[src/rtl/fsm_mestre_cq_pkg.sv]
// Shared definitions for the CQ-stage master FSM: state encoding and
// default parameter values. The optional timeout feature is enabled by
// defining FSM_MESTRE_TIMEOUT_EN.
package fsm_mestre_cq_pkg;

   // 3-bit state encoding; the value 7 is unused and recovers to IDLE
   typedef enum logic [2:0] {
      IDLE     = 3'd0,
      SOLICITA = 3'd1,
      LIBERA   = 3'd2,
      AVANCA   = 3'd3,
      DESCARTA = 3'd4,
      FIM      = 3'd5,
      ERRO     = 3'd6
   } estado_t;

   localparam int DESCARTE_CICLOS_DEF = 4;
   localparam int CONT_W_DEF          = 8;
   localparam int TIMEOUT_CICLOS_DEF  = 1000;

endpackage

[src/rtl/fsm_mestre_cq_contador_saturante.sv]
// Saturating up-counter: counts i_inc pulses, sticks at all-ones,
// cleared synchronously by reset.
module contador_saturante #(
   parameter int W = 8
) (
   input  logic         clk,
   input  logic         reset,
   input  logic         i_inc,
   output logic [W-1:0] o_valor
);

   logic [W-1:0] r_valor;

   // Increment on request unless already at the maximum value
   always_ff @(posedge clk) begin
      if (reset) begin
         r_valor <= '0;
      end else if (i_inc && (r_valor != {W{1'b1}})) begin
         r_valor <= r_valor + 1'b1;
      end
   end

   assign o_valor = r_valor;

endmodule

[src/rtl/fsm_mestre_cq.sv]
// Master-side Moore FSM for the quality-control station: runs the
// request/answer/release handshake with the CQ slave, then pulses the
// forward command or holds the discard actuator. Counts approved and
// rejected bottles. Define FSM_MESTRE_TIMEOUT_EN to add a bounded wait
// in SOLICITA with an ERRO state cleared by limpa_erro.
module fsm_mestre_cq
   import fsm_mestre_cq_pkg::*;
#(
   parameter int DESCARTE_CICLOS = DESCARTE_CICLOS_DEF,
   parameter int CONT_W          = CONT_W_DEF
`ifdef FSM_MESTRE_TIMEOUT_EN
   , parameter int TIMEOUT_CICLOS = TIMEOUT_CICLOS_DEF
`endif
) (
   input  logic              clk,
   input  logic              reset,
   input  logic              inicio_ciclo,
   input  logic              tarefa_concluida,
   input  logic              garrafa_aprovada,
   input  logic              limpa_erro,
   output logic              cmd_verificar,
   output logic              cmd_avancar,
   output logic              cmd_descarte,
   output logic              ciclo_concluido,
   output logic              ocupado,
   output logic [CONT_W-1:0] cont_aprovadas,
   output logic [CONT_W-1:0] cont_reprovadas,
   output logic              erro_timeout
);

   localparam int DESC_W = (DESCARTE_CICLOS > 1) ? $clog2(DESCARTE_CICLOS) : 1;

   estado_t           r_state;
   estado_t           w_state_next;
   logic              r_aprov;
   logic [DESC_W-1:0] r_desc;
   logic [1:0]        w_inc;
   logic [CONT_W-1:0] w_cont [2];

`ifdef FSM_MESTRE_TIMEOUT_EN
   localparam int TO_W = $clog2(TIMEOUT_CICLOS + 1);
   logic [TO_W-1:0] r_to;

   // Timeout counter runs only in SOLICITA, so it is zero on every entry
   always_ff @(posedge clk) begin
      if (reset || (r_state != SOLICITA)) begin
         r_to <= '0;
      end else begin
         r_to <= r_to + 1'b1;
      end
   end
`else
   logic w_unused_limpa;
   assign w_unused_limpa = limpa_erro;
`endif

   // State register
   always_ff @(posedge clk) begin
      if (reset) begin
         r_state <= IDLE;
      end else begin
         r_state <= w_state_next;
      end
   end

   // Next-state logic
   always_comb begin
      w_state_next = r_state;
      case (r_state)
         IDLE:     if (inicio_ciclo) w_state_next = SOLICITA;
         SOLICITA: begin
            if (tarefa_concluida) begin
               w_state_next = LIBERA;
`ifdef FSM_MESTRE_TIMEOUT_EN
            end else if (r_to == TO_W'(TIMEOUT_CICLOS - 1)) begin
               w_state_next = ERRO;
`endif
            end
         end
         // Slave must drop its answer before the outcome is commanded
         LIBERA:   if (!tarefa_concluida) w_state_next = r_aprov ? AVANCA : DESCARTA;
         AVANCA:   w_state_next = FIM;
         DESCARTA: if (r_desc == '0) w_state_next = FIM;
         FIM:      w_state_next = IDLE;
`ifdef FSM_MESTRE_TIMEOUT_EN
         ERRO:     if (limpa_erro) w_state_next = IDLE;
`else
         ERRO:     w_state_next = IDLE;
`endif
         default:  w_state_next = IDLE;
      endcase
   end

   // Capture the slave's decision while it is being presented
   always_ff @(posedge clk) begin
      if (reset) begin
         r_aprov <= 1'b0;
      end else if ((r_state == SOLICITA) && tarefa_concluida) begin
         r_aprov <= garrafa_aprovada;
      end
   end

   // Discard length counter: loaded on entry, counts down to zero
   always_ff @(posedge clk) begin
      if (reset) begin
         r_desc <= '0;
      end else if ((r_state == LIBERA) && (w_state_next == DESCARTA)) begin
         r_desc <= DESC_W'(DESCARTE_CICLOS - 1);
      end else if ((r_state == DESCARTA) && (r_desc != '0)) begin
         r_desc <= r_desc - 1'b1;
      end
   end

   // Outputs decoded from the state register only
   always_comb begin
      cmd_verificar   = 1'b0;
      cmd_avancar     = 1'b0;
      cmd_descarte    = 1'b0;
      ciclo_concluido = 1'b0;
      erro_timeout    = 1'b0;
      ocupado         = (r_state != IDLE);
      case (r_state)
         SOLICITA: cmd_verificar   = 1'b1;
         AVANCA:   cmd_avancar     = 1'b1;
         DESCARTA: cmd_descarte    = 1'b1;
         FIM:      ciclo_concluido = 1'b1;
`ifdef FSM_MESTRE_TIMEOUT_EN
         ERRO:     erro_timeout    = 1'b1;
`endif
         default:  ;
      endcase
   end

   // Counters bump on the edge that leaves LIBERA: index 0 approved, 1 rejected
   assign w_inc[0] = (r_state == LIBERA) && !tarefa_concluida &&  r_aprov;
   assign w_inc[1] = (r_state == LIBERA) && !tarefa_concluida && !r_aprov;

   generate
      for (genvar gi = 0; gi < 2; gi++) begin : g_cont
         contador_saturante #(.W(CONT_W)) u_cont (
            .clk     (clk),
            .reset   (reset),
            .i_inc   (w_inc[gi]),
            .o_valor (w_cont[gi])
         );
      end
   endgenerate

   assign cont_aprovadas  = w_cont[0];
   assign cont_reprovadas = w_cont[1];

endmodule

[config.mk]
export PLATFORM = asap7
export DESIGN_NAME = fsm_mestre_cq
export DESIGN_NICKNAME = d
export VERILOG_FILES = /design/src/rtl/fsm_mestre_cq_pkg.sv /design/src/rtl/fsm_mestre_cq_contador_saturante.sv /design/src/rtl/fsm_mestre_cq.sv
export SDC_FILE = /design/constraint.sdc
export NUM_CORES = 1
export LEC_CHECK = 0
export BUFFER_PORTS_ARGS = -buffer_cell BUFx3_ASAP7_75t_R
export CAP_MARGIN = 10
export CORE_MARGIN = 1
export CORE_UTILIZATION = 30
export CORNER = BC
export CTS_CLUSTER_DIAMETER = 20
export CTS_CLUSTER_SIZE = 12
export DETAILED_ROUTE_END_ITERATION = 12
export SYNTH_ARGS = -nofsm -noshare
export SYNTH_HDL_FRONTEND = slang
export SYNTH_SLANG_ARGS = --single-unit
[constraint.sdc]
# times in ps, capacitances in fF
create_clock -name clk -period 490 [get_ports clk]
set_input_delay 49 -clock clk [delete_from_list [all_inputs] [get_ports clk]]
set_output_delay 49 -clock clk [all_outputs]
set_load 1 [all_outputs]
==> impl_metrics.toml, run 1 <==
[setup_path]
worstSetupStartpointType = "flip-flop"
arrival_ps = 164
path_depth = 3
reg2reg_depth = 4
max_stage_delay_ps = 66
cp.required_ps = 441
path_buf_inv = 1
path_max_fanout = 12
startpoint = "r_state[1]"
crit_family = "flip-flops"
worst_setup_path_end_kind = "output port"
reg2reg_slack_ps = 302
r2r-start = "g_cont[1].u_cont.o_valor[0]"
crit_chain = "NAND2x1, NOR2x1, BUFx3"
slowest_stage = "DFFHQNx1"
crit_type = "flip-flop to output port"

[sta]
period_needed_ps = 212.7
final.setup_skew_ps = 2.668
final.period_utilization_pct = 43.40
rsz0062_at_grt = "false"
finalSetupViolations = 0
max_freq_mhz = 4702
slew_headroom_pct = 78.54
worst_slack_ps = 277.3
worst_slew_pin_slew_ps = 68.66
slew_viol_final = 0
tns_ps = 0
hold_violations = 0

[layout]
final_cells = 220
area_delta_synth_final_pct = 18.00
drive_gt1_share_pct = 28.05
finalNetCount = 172
fill_cells = 307
stdcell_area_um2 = 20.83
diodes = 0
multiInputGateArea_um2 = 9.215
seq_area_um2 = 6.415

[die]
num_rows = 28
io_pins = 28
start_util_pct = 30.67
fp.dieW_um = 9.671
dieHeight_um = 9.671
coreArea_um2 = 57.56
die_area_um2 = 93.53

[synth]
synth.avg_cell_area_um2 = 0.1218
yosysWarningCount = 1
syn_area_um2 = 17.66
synth-async-reset-ratio_pct = 0
synthFlopType = "DFFHQNx1"
syn-num-nets = 151
synth_cell_types = 29
ys_seq_elements = 22
syn_inst = 145
seq_area_frac_synth_pct = 36.33

[place]
gp_congestion = 0.4796
place_inst = 217
port_buffers = 25
dp_hpwl_um = 234.2
dp_slack_ps = 302.9
placed_area_um2 = 20.62

[global_route]
grt_pass1_vias = 1186
grt_max_degree = 13
grtUsagem2_pct = 10.67
overflow = 0
top_usage_layer = "M2"
grt_use_total_pct = 4.499
grt_use_m3_pct = 7.780
grt_pass1_wl_um = 530
m4_usage_pct = 1.995

[worst_hold_path]
worstHoldStart = "reset"
worstHoldPathCells = 2
worstHoldPathType = "primary input to flip-flop"

[clock_tree]
clk_pin_slew_ps = 26
ctsResizeCount = 0
cts_root_buffer = "BUFx2"
htreeDepth = 1
cts-buffers-inserted = 3
cts_setup_buffers = 0
tritoncts = "built"
cts_buffer_depth = 2
cts_hold_buf = 0
cts_sinks = 22
insertion_delay_ps = 35

[power]
p_per_area_nw_per_um2 = 5492
ir_drop_uv = 1064
p_leak_uw = 0.01199

[drt]
wire_per_inst_um = 1.441
drt_iter0_markers = 24
firstDrtPassIters = 2
vias = 1308
drcViolationCount = 0
ant_nets = 0
postRouteWirelength_um = 317
via_per_inst = 5.945

[outcome]
status = "finished clean"

[run]
max_cap_violations = 0
-- cell families (layout without fill, tap and decap cells) --
| kind of cell | Yosys count | in the layout | share of synthesized area (%) |
|---|---|---|---|
| AND/OR/NAND/NOR | 59 | 59 | 31.79 |
| buffers and inverters | 34 | 53 | 11.23 |
| AO/OA/AOI/OAI | 28 | 28 | 19.49 |
| flip-flops | 22 | 22 | 36.33 |
| other | 1 | 1 | 0.2477 |
| XOR/XNOR | 1 | 1 | 0.9083 |
-- cells in the mapped netlist, drive strengths merged (4+ instances only) --
master / count / area, um^2
AND3: 13 / 1.152
AND4: 4 / 0.4082
AOI211: 6 / 1.050
BUF: 9 / 0.8602
DFFHQN: 22 / 6.415
INV: 25 / 1.123
NAND2: 5 / 0.4374
NOR2: 11 / 0.9623
OA21: 7 / 0.7144
OA211: 4 / 0.4666
OAI21: 4 / 0.4666
OR3: 9 / 0.7873
OR4: 5 / 0.5103
OR5: 6 / 0.6998
-- through the flow --
step,power (uW),utilization [%],hold slack [ps]
floorplan,86.03,-,43.16
global placement,88.64,35.82,45.75
detailed placement,88.61,35.82,45.93
CTS,115.4,36.20,27.87
global route,118.5,36.20,26.81
finish,114.4,36.20,28.49
-- sequential cells by signal, summed over array words and instances (netlist names) --
signal                 flops
r_state                    3
r_desc                     2
r_aprov                    1
g_cont.u_cont.o_valor     16
-- placed cells by master, fill, tap and decap left out, types with 5 or more instances in the layout --
master / count
INVx1: 23
OA21x2: 7
AOI211x1: 6
OR4x1: 5
NOR2x1: 11
OR3x1: 9
NAND2x1: 5
OR5x1: 6
BUFx3: 25
DFFHQNx1: 22
AND3x1: 12
-- cell type report --
class                           instances  share of cell area [%]
Sequential cell                        22                   30.79
Clock buffer                            3                   1.050
Timing Repair Buffer                   25                   10.50
Multi-Input combinational cell         88                   44.23
Tie cell                                1                  0.2099
Tap cell                               56                   7.838
Inverter                               25                   5.388
-- worst register-to-register path: cells and delay by family (launching register included) --
family	cells	stage delay (ps)
AND/OR/NAND/NOR	3	113
flip-flops	1	54
AO/OA/AOI/OAI	1	10
-- worst paths after layout --
kind / end
max: cmd_descarte
min: r_desc[1]
max reg2reg: g_cont[1].u_cont.o_valor[3]
min reg2reg: g_cont[0].u_cont.o_valor[3]
-- where the power goes --
| group | internal, uW | switching [uW] | total, uW | leakage, uW |
|---|---|---|---|---|
| clock | 8.42 | 20.3 | 28.7 | 0.000130 |
| combinational | 7.34 | 6.39 | 13.7 | 0.00824 |
| sequential | 69.1 | 2.93 | 72.0 | 0.00362 |
| total | 84.8 | 29.6 | 114 | 0.0120 |
-- metal layers --
metal	vias to the layer above	wire, um
M1	543	-
M2	697	137
M3	54	141
M4	14	24
M5	0	14
M6	0	0
M7	-	0
Note: power is estimated with default switching activity, not from simulation.
==> run 2, diff against run 1 <==
- clock period: 490 -> 220 ps (I/O delays scaled with it)
==> run 2 against run 1 <==
Worst setup slack got worse by 240 ps; cell area increased by 2.0%; sequential power increased by 120%; sequential share of layout area fell by 0.59 points; total power is 130% higher; worst hold slack got worse by 23 ps; die area unchanged; routed wire length rose by 1.6%; critical endpoint unchanged; largest cell class unchanged.
==> impl_metrics.toml, run 2 (synthesis results as in run 1) <==
[clock_tree]
cts_setup_buffers = 0
cts_root_buffer = "BUFx2"
cts-buffers-inserted = 3
htreeDepth = 1
tritoncts = "built"
cts_sinks = 22
clk_pin_slew_ps = 30
cts_buffer_depth = 2
insertion_delay_ps = 37

[setup_path]
r2r-start = "g_cont[1].u_cont.o_valor[1]"
startpoint = "r_state[1]"
cp.required_ps = 198
path_buf_inv = 1
worst_setup_path_end_kind = "output port"
max_stage_delay_ps = 66
crit_chain = "NAND2x1, NOR2x1, BUFx3"
slowest_stage = "DFFHQNx1"
arrival_ps = 164
path_max_fanout = 12
worstSetupStartpointType = "flip-flop"
crit_type = "flip-flop to output port"
crit_family = "flip-flops"

[power]
intPower_uw = 193.3
power.total_uw = 265.0
power_frac_comb_pct = 13.2
power.switching_fraction_pct = 27.04
pwr-share-clk_pct = 27.0
p_switching_uw = 71.66
p_leak_uw = 0.01248
p_seq_share_pct = 59.8
ir_drop_uv = 2734
p_per_area_nw_per_um2 = 12470

[die]
fp.dieW_um = 9.671
start_util_pct = 30.67
dieHeight_um = 9.671
coreArea_um2 = 57.56
die_area_um2 = 93.53
num_rows = 28
io_pins = 28

[global_route]
overflow = 0
grt_use_total_pct = 4.452
grt_pass1_vias = 1265
grt_max_degree = 14
grt_pass1_wl_um = 520

[sta]
period_needed_ps = 186.4
tns_ps = 0
hold_violations = 0
rsz0062_at_grt = "false"
slew_viol_final = 0
slew_headroom_pct = 78.55
worst_slew_pin_slew_ps = 68.63
final.period_utilization_pct = 84.72
finalSetupViolations = 0
max_freq_mhz = 5365
final.setup_skew_ps = 3.754

[drt]
ant_nets = 0
postRouteWirelength_um = 322
drt_iter0_markers = 34
drcViolationCount = 0
via_per_inst = 5.951
firstDrtPassIters = 3
vias = 1339
wire_per_inst_um = 1.431

[worst_hold_path]
worstHoldPathType = "primary input to flip-flop"
worstHoldStart = "garrafa_aprovada"

[layout]
final_common_cell = "BUFx3"
final_cell_mix = "BUFx3, INVx1, DFFHQNx1"
largest_reg_flops = 16
finish.utilization_pct = 36.90
finalNetCount = 176
diodes = 0
drive_gt1_share_pct = 30.18
area_delta_synth_final_pct = 20.32

[run]
max_cap_violations = 0

[place]
gp_congestion = 0.4907
port_buffers = 25
dp_hpwl_um = 240.1

[outcome]
status = "finished clean"
-- run 2: cell types whose count changed in the layout (fill, tap and decap cells not counted), sizes merged --
cell	delta
BUF	+4
INV	+1
-- run 2: area by class of cell --
cell class,count,area [um^2]
fill,303,36.32
multi-input combinational,88,9.215
sequential,22,6.415
timing repair buffer,29,2.522
tap,56,1.633
inverter,25,1.123
clock buffer,3,0.2187
clock inverter,1,0.07290
tie,1,0.04374
-- run 2: worst paths after layout --
| kind | slack (ps) | cells past startpoint | to |
|---|---|---|---|
| max | 34 | 3 | cmd_descarte |
| min | 6 | 3 | r_aprov |
| max reg2reg | 39 | 4 | g_cont[1].u_cont.o_valor[5] |
| min reg2reg | 47 | 1 | g_cont[0].u_cont.o_valor[3] |
-- run 2: power by group through the flow --
| stage | clock (uW) | sequential (uW) | combinational [uW] |
|---|---|---|---|
| finish | 71.7 | 158 | 34.9 |
| global route | 77.3 | 159 | 36.8 |
| CTS | 74.0 | 159 | 35.2 |
| detailed placement | 0 | 165 | 34.7 |
| global placement | 0 | 165 | 34.6 |
| floorplan | 0 | 162 | 29.5 |
-- run 2: metal layers --
metal / routed length (um) / up-vias / GRT usage, %
M6: 0 / 0 / 0
M5: 17 / 0 / 2.271
M4: 24 / 17 / 1.769
M2: 131 / 714 / 9.493
M1: - / 552 / -
M7: 0 / - / 0
M3: 148 / 56 / 8.301
-- run 2: repair_timing --
item	4_1_cts	5_1_grt
resized for setup	0	0
hold buffers	1	0
endpoints found under the hold margin	1	0
-- run 2: metrics by stage --
stage,area [um^2],worst slack (ps),std cells,hold slack (ps)
4_1_cts,21.24,32.97,225,5.101
5_1_grt,21.24,25.49,225,3.718
3_3_place_gp,20.88,39.09,220,41.97
2_1_floorplan,17.66,48.71,145,29.48
6_report,21.24,33.61,225,5.774
3_5_place_dp,20.88,39.42,220,41.24
-- run 2: worst reg2reg max path: cells and delay by family (launching register included) --
kind,cells,stage delay (ps)
and+or+nand+nor,3,104
DFF,1,50
AOI/OAI and AO/OA,1,18
==> run 3, diff against run 2 <==
- clock period: 220 -> 180 ps (I/O delays scaled with it)
==> run 3 against run 2 <==
Worst hold slack got worse by 2.4 ps; sequential share of layout area decreased by 1.1 points; flip-flop and latch count unchanged; combinational power increased by 41%; worst setup slack got worse by 26 ps; cell area increased by 4.0%; clock power increased by 32%; routed wire length increased by 0.62%; total power increased by 27%; sequential power increased by 22%; first-iteration DRC count decreased by 12%; critical path depth increased by 1; critical endpoint unchanged; largest cell class unchanged; largest power group unchanged; highest routed layer unchanged.
==> impl_metrics.toml, run 3 (synthesis results as in run 1) <==
[setup_path]
reg2reg_slack_ps = 9
worst_setup_path_end_kind = "output port"
crit_type = "flip-flop to output port"
worstSetupStartpointType = "flip-flop"
path_max_fanout = 4
reg2reg_depth = 4
arrival_ps = 154
cp.required_ps = 162
rr_endpoint = "g_cont[0].u_cont.o_valor[6]"
r2r-start = "r_state[1]"

[worst_hold_path]
worstHoldPathCells = 3
hold_end = "r_aprov"
worstHoldPathType = "primary input to flip-flop"
worstHoldStart = "garrafa_aprovada"

[power]
ir_drop_uv = 3800
p_per_area_nw_per_um2 = 15180
power_frac_comb_pct = 14.6
pwr-share-clk_pct = 28.2
power.switching_fraction_pct = 25.43
p_switching_uw = 85.33
p_leak_uw = 0.01386
power.total_uw = 335.5
p_seq_share_pct = 57.2
intPower_uw = 250.1

[drt]
via_per_inst = 5.756
postRouteWirelength_um = 324
drcViolationCount = 0
vias = 1347
firstDrtPassIters = 3
wire_per_inst_um = 1.385
drt_iter0_markers = 30
ant_nets = 0

[clock_tree]
cts_sinks = 22
cts_hold_buf = 0
tritoncts = "built"
cts_root_buffer = "BUFx2"
clk_pin_slew_ps = 28
cts_buffer_depth = 2
htreeDepth = 1
insertion_delay_ps = 35
cts-buffers-inserted = 3

[place]
dp_hpwl_um = 246.3
place_inst = 228
port_buffers = 25
gp_congestion = 0.4870

[sta]
worst_slew_pin_slew_ps = 62.48
slew_headroom_pct = 80.48
period_needed_ps = 172.1
max_freq_mhz = 5811
hold_violations = 0
tns_ps = 0
finalSetupViolations = 0
rsz0062_at_grt = "false"
slew_viol_final = 0
holdWs_ps = 3.420
final.period_utilization_pct = 95.61
final.setup_skew_ps = 2.343

[die]
die_area_um2 = 93.53
io_pins = 28
dieHeight_um = 9.671
start_util_pct = 30.67
coreArea_um2 = 57.56
fp.dieW_um = 9.671
num_rows = 28

[global_route]
grt_pass1_vias = 1235
grt_use_total_pct = 4.514
overflow = 0
grt_max_degree = 13
grt_pass1_wl_um = 531

[layout]
area_delta_synth_final_pct = 25.19
final_common_cell = "BUFx3"
finish.utilization_pct = 38.40
largest_reg_flops = 16
final_cells = 234
diodes = 0
drive_gt1_share_pct = 34.27
finalNetCount = 185
final_cell_mix = "BUFx3, INVx1, DFFHQNx1"

[outcome]
status = "finished clean"

[run]
max_cap_violations = 0
run 3: cell types whose count changed in the layout (fill, tap and decap cells not counted):
cell / change
BUFx2: -1
INVx3: -1
DFFHQNx1: -1
BUFx4f: +1
DFFHQNx2: +1
BUFx3: +10
run 3: metal layers:
metal | routed length [um] | GRT usage [%] | vias to the layer above
M1 | - | - | 570
M2 | 138 | 10.29 | 709
M3 | 143 | 7.954 | 51
M4 | 25 | 1.905 | 17
M5 | 15 | 2.034 | 0
M6 | 0 | 0 | 0
M7 | 0 | 0 | -
run 3: worst max-delay path by stage:
stage | start | to | slack (ps) | cells after the start
2_1_floorplan | g_cont[1].u_cont.o_valor[0] | g_cont[1].u_cont.o_valor[4] | 9 | 5
6_report | r_state[0] | cmd_descarte | 8 | 4
3_3_place_gp | g_cont[1].u_cont.o_valor[2] | g_cont[1].u_cont.o_valor[4] | 9 | 4
5_1_grt | r_state[0] | cmd_descarte | 0.2 | 4
3_5_place_dp | g_cont[1].u_cont.o_valor[2] | g_cont[1].u_cont.o_valor[4] | 10 | 4
4_1_cts | r_state[1] | cmd_descarte | 4 | 4
run 3: repair_timing:
action	CTS	global route
gates resized for setup	0	1
setup buffers	0	2
endpoints found under the hold margin	0	0
endpoints found under the setup margin	0	1
run 3: cell type report:
type                       instances  area (um^2)
tie                                1      0.04374
multi-input combinational         88        9.215
clock buffer                       4       0.3353
inverter                          25        1.123
tap                               56        1.633
timing repair buffer              38        3.324
fill                             300        35.46
sequential                        22        6.430
run 3: power by group through the flow:
stage          sequential, uW  clock [uW]  combinational (uW)
2_1_floorplan             198           0                36.1
3_3_place_gp              199           0                47.4
3_5_place_dp              199           0                47.5
4_1_cts                   192        97.0                47.7
5_1_grt                   192         104                51.5
6_report                  192        94.5                49.1
run 3: critical path: stages, from the launching register on:
cell	delay (ps)
DFFHQNx1	51
BUFx3	21
NAND2x1	14
NOR2x1	16
BUFx3	17
run 3: through the flow:
| stage | area (um^2) | setup WS, ps |
|---|---|---|
| CTS | 21.91 | 3.850 |
| detailed placement | 21.58 | 10.30 |
| floorplan | 17.66 | 8.714 |
| finish | 22.10 | 7.908 |
| global placement | 21.58 | 9.492 |
| global route | 22.10 | 0.1672 |
